--- src/rtl/lvdc_din_tx.sv ---
// Serial word transmitter for the LVDC DIN line: lead-in, MSB-first data,
// odd parity, terminate strobe and an end-of-transfer pulse. Freezable by HOLD.
module lvdc_din_tx #(
  parameter int WORD_W  = 26,
  parameter int DIV     = 4,
  parameter int INTC_EN = 1
) (
  input  logic              CLK,
  input  logic              RST,
  input  logic              START,
  input  logic [WORD_W-1:0] WORD,
  input  logic              HOLD,
  output logic              DIN,
  output logic              DATAV,
  output logic              TER,
  output logic              INTCV,
  output logic              BUSY,
  output logic              DONE
);

  typedef enum logic [2:0] {
    S_IDLE, S_LEAD, S_SHIFT, S_PARITY, S_TERM, S_FINISH
  } state_t;

  localparam int CNT_W = (DIV > 1) ? $clog2(DIV) : 1;
  localparam int BIT_W = $clog2(WORD_W + 1);
  localparam logic [CNT_W-1:0] CNT_LAST = CNT_W'(DIV - 1);
  localparam logic [BIT_W-1:0] BIT_LAST = BIT_W'(WORD_W - 1);

  // Parity bit that makes the total number of ones over data+parity odd.
  function automatic logic odd_parity(input logic [WORD_W-1:0] w);
    return ~(^w);
  endfunction

  state_t            state_q, state_d;
  logic [CNT_W-1:0]  cnt_q, cnt_d;
  logic [BIT_W-1:0]  bit_q, bit_d;
  logic [WORD_W-1:0] sh_q, sh_d;
  logic              par_q, par_d;
  logic              din_q, din_d;
  logic              datav_q, datav_d;
  logic              ter_q, ter_d;
  logic              intcv_q, intcv_d;
  logic              busy_q, busy_d;
  logic              done_q, done_d;
  logic              tick;

  // State and output registers
  always_ff @(posedge CLK) begin
    if (RST) begin
      state_q <= S_IDLE;
      cnt_q   <= '0;
      bit_q   <= '0;
      sh_q    <= '0;
      par_q   <= 1'b0;
      din_q   <= 1'b0;
      datav_q <= 1'b0;
      ter_q   <= 1'b0;
      intcv_q <= 1'b0;
      busy_q  <= 1'b0;
      done_q  <= 1'b0;
    end else begin
      state_q <= state_d;
      cnt_q   <= cnt_d;
      bit_q   <= bit_d;
      sh_q    <= sh_d;
      par_q   <= par_d;
      din_q   <= din_d;
      datav_q <= datav_d;
      ter_q   <= ter_d;
      intcv_q <= intcv_d;
      busy_q  <= busy_d;
      done_q  <= done_d;
    end
  end

  assign tick = (cnt_q == CNT_LAST) && !HOLD;

  // Next state: the bit timer gates every advance; HOLD stalls it.
  always_comb begin
    state_d = state_q;
    cnt_d   = cnt_q;
    bit_d   = bit_q;
    sh_d    = sh_q;
    par_d   = par_q;
    unique case (state_q)
      S_IDLE: begin
        if (START) begin
          sh_d    = WORD;
          par_d   = odd_parity(WORD);
          cnt_d   = '0;
          bit_d   = '0;
          state_d = S_LEAD;
        end
      end
      S_LEAD, S_SHIFT, S_PARITY, S_TERM: begin
        if (!HOLD) cnt_d = (cnt_q == CNT_LAST) ? '0 : cnt_q + CNT_W'(1);
        if (tick) begin
          unique case (state_q)
            S_LEAD:   state_d = S_SHIFT;
            S_SHIFT: begin
              if (bit_q == BIT_LAST) begin
                bit_d   = '0;
                state_d = S_PARITY;
              end else begin
                bit_d = bit_q + BIT_W'(1);
                sh_d  = sh_q << 1;
              end
            end
            S_PARITY: state_d = S_TERM;
            default:  state_d = S_FINISH;
          endcase
        end
      end
      S_FINISH: state_d = S_IDLE;
      default:  state_d = S_IDLE;
    endcase
  end

  // Outputs are decoded from the next state so they land in flops.
  always_comb begin
    din_d   = 1'b0;
    datav_d = 1'b0;
    ter_d   = 1'b0;
    intcv_d = 1'b0;
    done_d  = 1'b0;
    busy_d  = (state_d != S_IDLE);
    unique case (state_d)
      S_LEAD:   datav_d = 1'b1;
      S_SHIFT: begin
        datav_d = 1'b1;
        din_d   = sh_d[WORD_W-1];
      end
      S_PARITY: begin
        datav_d = 1'b1;
        din_d   = par_d;
      end
      S_TERM:   ter_d = 1'b1;
      S_FINISH: begin
        done_d  = 1'b1;
        intcv_d = (INTC_EN != 0);
      end
      default:  ;
    endcase
  end

  assign DIN   = din_q;
  assign DATAV = datav_q;
  assign TER   = ter_q;
  assign INTCV = intcv_q;
  assign BUSY  = busy_q;
  assign DONE  = done_q;

endmodule

--- config.mk ---
export PLATFORM = ihp-sg13g2
export DESIGN_NAME = lvdc_din_tx
export DESIGN_NICKNAME = d
export VERILOG_FILES = /design/src/rtl/lvdc_din_tx.sv
export SDC_FILE = /design/constraint.sdc
export NUM_CORES = 1
export LEC_CHECK = 0
export ABC_AREA = 1
export ABC_CLOCK_PERIOD_IN_PS = 2400
export BUFFER_PORTS_ARGS = -buffer_cell sg13g2_buf_2
export CORE_ASPECT_RATIO = 0.5
export CORE_MARGIN = 24
export CORE_UTILIZATION = 55
export DETAILED_ROUTE_END_ITERATION = 6
export GPL_ROUTABILITY_DRIVEN = 0
export PLACE_DENSITY_LB_ADDON = 0.15
export SLEW_MARGIN = 20
export SYNTH_ARGS = -nofsm -noshare
export SYNTH_HDL_FRONTEND = slang
export SYNTH_SLANG_ARGS = --single-unit
--- constraint.sdc ---
create_clock -name CLK -period 2.4 [get_ports CLK]
set_input_delay 0.6 -clock CLK [delete_from_list [all_inputs] [get_ports CLK]]
set_output_delay 0.6 -clock CLK [all_outputs]
set_load 0.1 [all_outputs]
==> results of run 1 <==
## sequential cells by signal, summed over array words and instances, names as in the netlist
signal   flops
TER          1
state_q      3
sh_q        26
cnt_q        2
par_q        1
DIN          1
bit_q        5
DATAV        1
DONE         1
BUSY         1
## how the worst min path moves through the flow
stage / start / to / slack, ns / depth (start not counted)
2_1_floorplan: cnt_q[1] / cnt_q[1] / 0.27 / 2
3_3_place_gp: sh_q[6] / sh_q[6] / 0.29 / 2
3_5_place_dp: sh_q[8] / sh_q[8] / 0.29 / 2
4_1_cts: sh_q[8] / sh_q[8] / 0.31 / 2
5_1_grt: sh_q[8] / sh_q[8] / 0.32 / 2
6_report: cnt_q[1] / cnt_q[1] / 0.30 / 2
## cell families after synthesis
| logic type | synth area share (%) |
|---|---|
| xor+xnor | 10.4 |
| simple gates | 17.9 |
| other cells | 0.162 |
| buf+inv | 7.45 |
| compound gates | 18.3 |
| flops | 45.9 |
## area by class of cell
type | count | share of cell area [%]
Multi-Input combinational cell | 195 | 40.3
Sequential cell | 42 | 39.8
Timing Repair Buffer | 50 | 8.24
Tie cell | 42 | 5.89
Inverter | 23 | 2.66
Clock buffer | 9 | 2.52
Clock inverter | 6 | 0.631
## cells in the final DEF (no fill, tap or decap)
master    instances
a21oi_1          12
nor3_1            3
buf_2            35
a21o_1            1
inv_2             4
a22oi_1          27
buf_1            15
xor2_1           10
dfrbpq_1         42
o21ai_1          11
a221oi_1          1
nand3_1           4
nor2b_1           2
nor3_2            1
and3_1            2
and2_1            1
inv_4             1
tiehi            42
nor2_2            3
a21oi_2          20
nand2_1          36
buf_4             9
nand4_1           1
nand2_2          24
inv_1            24
nor2_1           14
xnor2_1          22
## through the flow
step                      setup WS, ns  instance area, um2  utilization, %
final                            0.830                5170            67.0
after global routing             0.744                5170            67.0
after detailed placement         0.596                5010            64.9
after global placement           0.634                5010            64.9
after floorplan                  0.885                4780               -
after CTS                        0.841                5170            67.0
## power by group
group | total [mW] | switching (mW) | internal (mW)
registers | 0.997 | 0.0130 | 0.984
clock network | 0.307 | 0.161 | 0.145
logic | 0.212 | 0.128 | 0.0838
## worst register-to-register path: stages (launching register included)
cell	delay (ns)
dfrbpq_1	0.23
o21ai_1	0.20
nand2_2	0.11
inv_2	0.05
nor2_1	0.05
inv_2	0.05
nor2_2	0.06
inv_2	0.03
nand2_2	0.06
inv_4	0.07
buf_1	0.23
nand2_1	0.10
a21oi_1	0.08
## per-layer routing
metal	vias up	global-route usage [%]	share of wire (%)
Metal5	-	0	0
Metal3	32	8.69	44
Metal1	1089	-	-
Metal2	867	14.4	54
Metal4	0	0.0702	2.0
==> flow_summary.toml, run 1 <==
[grt]
globalRoute.totalOverflow = 0
vias_in_the_first_global_route = 2035
grt_pass1_wl_um = 12400
global_route.usage.total_pct = 5.60
antenna_found_initial = 0
largest_net_degree_at_the_start_of_global_routing = 9

[synthesis]
synth_top_cell_by_area = "dfrbpq_1"
seq_total_area_yosys_pct = 45.9
synth_warnings = 1
post_synth_main_area_contributors = "dfrbpq_1 46%, xnor2_1 7.1%, a22oi_1 6.5%, a21oi_2 6.5%, nand2_1 5.8%"
postSynthCellCount = 273
yosysTopAreaCellShare_pct = 45.9
ys_types = 27
synth.ff_latch_count = 42
yosys.cell_count.top_type = "dfrbpq_1"
dominantRegCellSynth = "dfrbpq_1"
synth.top_cells.by_count = "42 x dfrbpq_1, 36 x nand2_1, 27 x a22oi_1, 24 x nand2_2, 22 x xnor2_1"
synth_area_per_cell_um2 = 16.4
synth.cell_area_um2 = 4480

[finish]
area_delta_synth_final_pct = 15.4
regArea_um2 = 2060
nets = 393
antennaDiodeCount = 0
proportion_of_layout_cells_with_a_drive_suffix_above_1_pct = 26.4
fill_cells = 394
layoutNonFillerInstCount = 367
multi_input_area_um2 = 2080

[power_and_ir_drop]
power_density_nw_per_um2 = 293
finalPower_mw = 1.52
worst_ir_drop_vdd_uv = 8480
power.leakage_nw = 182

[die]
floorplan.initialDensity_pct = 58.1
die-width_um = 176
taps = 0
dieHeight_um = 112
num_rows = 16
dieArea_um2 = 19600
io_pins = 36
core_area_um2 = 7720

[worst_setup_path]
critPathSlowestCell = "buf_1"
critical_path_arrival_ns = 1.67
crit_cells = 10
worst_setup_path_startpoint = "HOLD"
worst-r2r-setup-slack_ns = 0.93
crit_buf_inv = 4
crit_path_cell_trace = "buf_2 -> nor2_2 -> inv_2 -> nor3_2 -> nand2_2 -> nor2_2 -> buf_1 -> buf_1 -> a22oi_1 -> a21oi_2"
timing_worst_setup_path_type = "input pin to register"
worst_setup_path_endpoint = "sh_q[20]"
worst-path-max-fanout = 8
slowest_delay_ns = 0.19
worst_setup_path_end_kind = "register"
register_to_register_path_depth = 12
cp-start-kind = "input pin"
timing.critical_path.max_delay_family = "buffers and inverters"
timing.critical_path.required_ns = 2.50
timing.rr.end = "sh_q[11]"
regToRegStartpoint = "state_q[1]"

[clocking]
postCtsHoldBufs = 0
insertion_delay_ns = 0.23
cts_max_level = 3
cts.repair.resized = 0
clk_pin_slew_worst_paths_ns = 0.04
postCtsSetupRepairBufs = 0
tritoncts = "built"
cts_made_buffers = 9
numClockSinks = 42
cts_root_buf = "buf_4"
cts_buffer_depth = 2

[placed_design]
place_hpwl_um = 6190
placedCellCount = 352
portBuffers = 35

[sta]
setup-tns-final_ns = 0
worst_clock_skew_ns = 0.00493
normalized_max_slew_margin_pct = 90.5
hold_violations = 0
fmax_mhz = 637
finalSetupViolations = 0
timing.final.max_slew_violations = 0
max_slew.worst_pin.slew_ns = 0.238
grt_setup_unrepaired = "false"
min_period_ns = 1.57
layout_worst_path_cycle_share_pct = 65.4
pins_over_their_fanout_limit = 0
holdWs_ns = 0.304

[drt]
drt_iter0_drc = 128
ant_nets = 0
avgRoutedWirePerCell_um = 20.8
vias = 1988
drc = 0
drt_wl_total_um = 7630
drt_first_pass_iters = 4
metal4_wirelength_um = 149
wl_metal2_um = 4140
post_drt_via_cell_ratio = 5.42
metal3_wirelength_um = 3340

[outcome]
outcome = "finished, final reports clean"

[job]
maxCapViolCount = 0

[hold_path]
holdCritPathClass = "register to register"
Power figures use the tool's default switching activity.
==> run 2, diff against run 1 <==
--- a/config.mk
+++ b/config.mk
@@ -5,10 +5,9 @@
 export SDC_FILE = /design/constraint.sdc
 export NUM_CORES = 1
 export LEC_CHECK = 0
-export ABC_AREA = 1
-export ABC_CLOCK_PERIOD_IN_PS = 2400
+export ABC_AREA = 0
+export ABC_CLOCK_PERIOD_IN_PS = 1500
 export BUFFER_PORTS_ARGS = -buffer_cell sg13g2_buf_2
-export CORE_ASPECT_RATIO = 0.5
 export CORE_MARGIN = 24
 export CORE_UTILIZATION = 55
 export DETAILED_ROUTE_END_ITERATION = 6
==> constraint.sdc (replaced) <==
create_clock -name CLK -period 1.5 [get_ports CLK]
set_input_delay 0.375 -clock CLK [delete_from_list [all_inputs] [get_ports CLK]]
set_output_delay 0.375 -clock CLK [all_outputs]
set_load 0.1 [all_outputs]
==> run 2 against run 1 <==
Combinational power grew 29%. Via count shrank 7.2%. Cell area shrank 6.7%. Area after synthesis shrank 11%. Critical endpoint is now DIN. Highest routed layer is now Metal5. First-iteration DRC count shrank 47%. Sequential share of layout area grew 2.9 points. Global-route usage grew 0.091 points. Worst hold slack lost 0.0031 ns.
==> flow_summary.toml, run 2 <==
[drt]
drt_iter0_drc = 68
ant_nets = 0
vias = 1845
drt_first_pass_iters = 4
avgRoutedWirePerCell_um = 20.9
drc = 0
post_drt_via_cell_ratio = 5.44
drt_wl_total_um = 7080

[synthesis]
seq_total_area_yosys_pct = 51.7
synth_top_cell_by_area = "dfrbpq_1"
synth.ff_latch_count = 42
synth_warnings = 1
post_synth_main_area_contributors = "dfrbpq_1 52%, xnor2_1 9.1%, a21oi_1 7.8%, a22oi_1 7.1%, nand2_1 5.5%"
synth.top_cells.by_count = "42 x dfrbpq_1, 34 x a21oi_1, 30 x nand2_1, 26 x a22oi_1, 25 x xnor2_1"
synth_area_per_cell_um2 = 16.8
postSynthCellCount = 237
dominantRegCellSynth = "dfrbpq_1"
synth.cell_area_um2 = 3980
yosys.cell_count.top_type = "dfrbpq_1"
ys_types = 26
yosysTopAreaCellShare_pct = 51.7

[finish]
multi_input_area_um2 = 1760
finish.instance_area_um2 = 4830
regArea_um2 = 2060
nets = 365
mostFrequentLayoutCells = "42 x dfrbpq_1, 42 x tiehi, 37 x buf_2, 34 x a21oi_1, 30 x nand2_1"
largest_register_ff_count = 26
antennaDiodeCount = 0
registers.top_by_ff_count = "sh_q"
biggestRegsByFlops = "sh_q (26), bit_q (5), state_q (3)"
fill_cells = 318
proportion_of_layout_cells_with_a_drive_suffix_above_1_pct = 14.5
area_delta_synth_final_pct = 21.4

[sta]
hold_violations = 0
worst_clock_skew_ns = 0.00387
max_slew.worst_pin.slew_ns = 0.240
min_period_ns = 1.28
timing.final.max_slew_violations = 0
normalized_max_slew_margin_pct = 90.4
grt_setup_unrepaired = "false"
pins_over_their_fanout_limit = 0
layout_worst_path_cycle_share_pct = 85.4
fmax_mhz = 780
finalSetupViolations = 0
setup-tns-final_ns = 0

[power_and_ir_drop]
finalPower_mw = 2.36
worst_ir_drop_vdd_uv = 4580
power.leakage_nw = 142
power_density_nw_per_um2 = 489

[grt]
largest_net_degree_at_the_start_of_global_routing = 9
antenna_found_initial = 0
vias_in_the_first_global_route = 1877
globalRoute.totalOverflow = 0
grt_pass1_wl_um = 11300
global_route.usage.total_pct = 5.70

[clocking]
cts_buffer_depth = 2
postCtsSetupRepairBufs = 0
cts_max_level = 3
cts_made_buffers = 9
cts.repair.resized = 0
numClockSinks = 42
postCtsHoldBufs = 0
tritoncts = "built"
cts_root_buf = "buf_4"
clk_pin_slew_worst_paths_ns = 0.04
insertion_delay_ns = 0.23

[die]
die-width_um = 133
io_pins = 36
dieHeight_um = 133
num_rows = 21
core_area_um2 = 6740
dieArea_um2 = 17700
floorplan.initialDensity_pct = 59.0
taps = 0

[job]
maxCapViolCount = 0

[placed_design]
post_dp_cell_area_um2 = 4660
portBuffers = 35
place_hpwl_um = 5710

[worst_setup_path]
critical_path_arrival_ns = 1.39
worst_setup_path_end_kind = "register"
worst-path-max-fanout = 6
timing.critical_path.required_ns = 1.61
regToRegStartpoint = "bit_q[0]"
worst-r2r-setup-slack_ns = 0.22
register_to_register_path_depth = 6
timing_worst_setup_path_type = "register to register"
timing.rr.end = "DIN"
cp-start-kind = "register"

[hold_path]
holdPathStages = 2
holdCritPathClass = "register to register"
hold_path_startpoint = "sh_q[12]"
timing.hold.worst_endpoint = "sh_q[12]"

[outcome]
outcome = "finished, final reports clean"
## run 2: cell count changes after synthesis, sizes merged, moves of 3 or more
cell,change
nand4,+3
xor2,-7
inv,-16
nor2,-6
a21oi,+3
and2,+3
nand3b,+3
nor2b,+3
nand2b,+5
xnor2,+3
nand2,-30
## run 2: how the worst max path moves through the flow
stage | from | to | slack (ns)
after CTS | bit_q[0] | DIN | 0.20
final | bit_q[0] | DIN | 0.22
after global routing | bit_q[0] | DIN | 0.09
after floorplan | HOLD | DIN | 0.13
after detailed placement | HOLD | sh_q[20] | 0.10
after global placement | HOLD | DIN | 0.11
## run 2: through the flow
step | cells | util, % | hold slack, ns | worst slack, ns
after floorplan | 278 | - | 0.269 | 0.128
after global placement | 324 | 69.1 | 0.286 | 0.111
after detailed placement | 324 | 69.1 | 0.290 | 0.104
after CTS | 339 | 71.6 | 0.303 | 0.204
after global routing | 339 | 71.6 | 0.314 | 0.0946
final | 339 | 71.6 | 0.301 | 0.219
## run 2: critical path, stage by stage (launching register included)
cell and delay [ns]:
dfrbpq_1 0.22, nor2b_1 0.17, nand4_1 0.22, and2_1 0.17, a221oi_1 0.21, nand2b_1 0.11
o21ai_1 0.06
## run 2: layer usage
metal	GRT usage (%)	wire length, um
Metal5	0	5
Metal4	0	58
Metal3	9.23	3180
Metal2	14.1	3830
## run 2: power breakdown
part	switching, mW	internal [mW]
clock network	0.254	0.232
logic	0.154	0.120
registers	0.0200	1.58
total	0.428	1.93
## run 2: cells by family (layout without fill, tap and decap cells)
family | after synthesis | after routing | share of synthesized area, %
muxes | 1 | 1 | 0.456
other | 1 | 42 | 0.183
xor gates and xnor gates | 28 | 28 | 10.2
AOI/OAI and AO/OA | 72 | 72 | 18.0
and+or+nand+nor | 73 | 73 | 15.6
buffers and inverters | 20 | 81 | 3.83
DFF | 42 | 42 | 51.7
## run 2: area by class of cell
class	count	area share [%]
repair buffers	59	10.4
tie cells	42	6.32
clock inverters	6	0.677
flip-flops and latches	42	42.6
clock buffers	9	2.71
multi-input cells	174	36.5
inverters	7	0.789
==> run 3, diff against run 2 <==
--- a/config.mk
+++ b/config.mk
@@ -5,11 +5,13 @@
 export SDC_FILE = /design/constraint.sdc
 export NUM_CORES = 1
 export LEC_CHECK = 0
-export ABC_AREA = 0
+export ABC_AREA = 1
 export ABC_CLOCK_PERIOD_IN_PS = 1500
 export BUFFER_PORTS_ARGS = -buffer_cell sg13g2_buf_2
+export CORE_ASPECT_RATIO = 0.5
 export CORE_MARGIN = 24
 export CORE_UTILIZATION = 55
+export CTS_CLUSTER_DIAMETER = 60
 export DETAILED_ROUTE_END_ITERATION = 6
 export GPL_ROUTABILITY_DRIVEN = 0
 export PLACE_DENSITY_LB_ADDON = 0.15
==> run 3 against run 2 <==
Clock-buffer cell count did not move. First-iteration DRC count is 56% higher. Die area rose by 11%. Largest cell class is now multi-input gates.
==> flow_summary.toml, run 3 (synthesis results as in run 1) <==
[outcome]
outcome = "finished, final reports clean"

[drt]
drt_iter0_drc = 106
drt_wl_total_um = 8160
post_drt_via_cell_ratio = 5.38
vias = 2006
drc = 0
drt_first_pass_iters = 4
avgRoutedWirePerCell_um = 21.9
ant_nets = 0

[finish]
mostFrequentLayoutCells = "42 x dfrbpq_1, 42 x tiehi, 42 x buf_2, 36 x nand2_1, 27 x a22oi_1"
proportion_of_layout_cells_with_a_drive_suffix_above_1_pct = 28.7
registers.top_by_ff_count = "sh_q"
area_delta_synth_final_pct = 17.6
layoutNonFillerInstCount = 373
antennaDiodeCount = 0
biggestRegsByFlops = "sh_q (26), bit_q (5), state_q (3)"
finish.instance_area_um2 = 5270
largest_register_ff_count = 26
nets = 399

[worst_setup_path]
timing.rr.end = "sh_q[13]"
critical_path_arrival_ns = 1.46
timing_worst_setup_path_type = "register to register"
worst-r2r-setup-slack_ns = 0.15
regToRegStartpoint = "state_q[1]"
worst_setup_path_end_kind = "register"
worst_setup_path_startpoint = "state_q[1]"
cp-start-kind = "register"
worst_setup_path_endpoint = "sh_q[13]"
timing.critical_path.required_ns = 1.61
register_to_register_path_depth = 12
worst-path-max-fanout = 8

[sta]
layout_worst_path_cycle_share_pct = 90.3
finalSetupViolations = 0
normalized_max_slew_margin_pct = 91.3
max_slew.worst_pin.slew_ns = 0.218
hold_violations = 0
worst_clock_skew_ns = 0.00294
fmax_mhz = 739
min_period_ns = 1.35
grt_setup_unrepaired = "false"
setup_ws_ns = 0.146
timing.final.max_slew_violations = 0
pins_over_their_fanout_limit = 0
setup-tns-final_ns = 0

[power_and_ir_drop]
power.leakage_nw = 176
worst_ir_drop_vdd_uv = 4460
power_density_nw_per_um2 = 465

[hold_path]
holdCritPathClass = "register to register"

[die]
dieArea_um2 = 19600
taps = 0
num_rows = 16
floorplan.initialDensity_pct = 58.1
io_pins = 36
die-width_um = 176
dieHeight_um = 112
core_area_um2 = 7720

[grt]
vias_in_the_first_global_route = 2110
largest_net_degree_at_the_start_of_global_routing = 9
global_route.usage.total_pct = 5.79
antenna_found_initial = 0
grt_pass1_wl_um = 13000
globalRoute.totalOverflow = 0

[placed_design]
place_ws_ns = 0.0364
place_hpwl_um = 6660
placedCellCount = 358
portBuffers = 35
post_dp_cell_area_um2 = 5110

[clocking]
clk_pin_slew_worst_paths_ns = 0.05
insertion_delay_ns = 0.23
cts_max_level = 3
cts_root_buf = "buf_4"
cts_buffer_depth = 2
postCtsHoldBufs = 0
tritoncts = "built"
numClockSinks = 42
cts_made_buffers = 9

[job]
maxCapViolCount = 0
## run 3: through the flow
step | hold WS (ns) | util (%) | total power, mW
after floorplan | 0.274 | - | 1.87
after global placement | 0.283 | 66.1 | 1.95
after detailed placement | 0.293 | 66.1 | 1.97
after CTS | 0.306 | 68.2 | 2.46
after global routing | 0.316 | 68.3 | 2.55
final | 0.304 | 68.3 | 2.45
## run 3: routing by layer
layer	wire (um)	track usage [%]	up-vias
Metal1	-	-	1093
Metal2	4650	14.7	894
Metal3	3420	9.06	19
Metal4	97	0.0702	0
Metal5	0	0	-
## run 3: what timing repair did
action                     in CTS  in global routing
setup endpoints to repair       0                  1
setup buffers                   0                  0
gates resized for setup         0                  1
## run 3: critical path, cell delays in order (launching register included)
cell      delay [ns]
dfrbpq_1        0.22
o21ai_1         0.20
nand2_2         0.11
inv_2           0.06
nor2_1          0.05
inv_2           0.05
nor2_2          0.06
inv_2           0.03
nand2_2         0.06
inv_4           0.06
buf_2           0.17
nand2_2         0.09
a21oi_2         0.06
## run 3: layout make-up
cell class,count,area [um2]
flip-flops and latches,42,2060
fillers,400,2450
multi-input cells,195,2080
inverters,23,138
tie cells,42,305
repair buffers,56,523
clock inverters,6,32.7
clock buffers,9,131
## run 3: worst min path at each step
stage | start | to | slack, ns | depth (start not counted)
2_1_floorplan | cnt_q[1] | cnt_q[1] | 0.27 | 2
3_3_place_gp | cnt_q[1] | cnt_q[1] | 0.28 | 2
3_5_place_dp | sh_q[7] | sh_q[7] | 0.29 | 2
4_1_cts | cnt_q[1] | cnt_q[1] | 0.31 | 2
5_1_grt | sh_q[7] | sh_q[7] | 0.32 | 2
6_report | sh_q[4] | sh_q[4] | 0.30 | 2
## run 3: report_power, final
group,switching [mW],internal [mW]
combinational,0.212,0.143
clock,0.265,0.232
sequential,0.0213,1.57
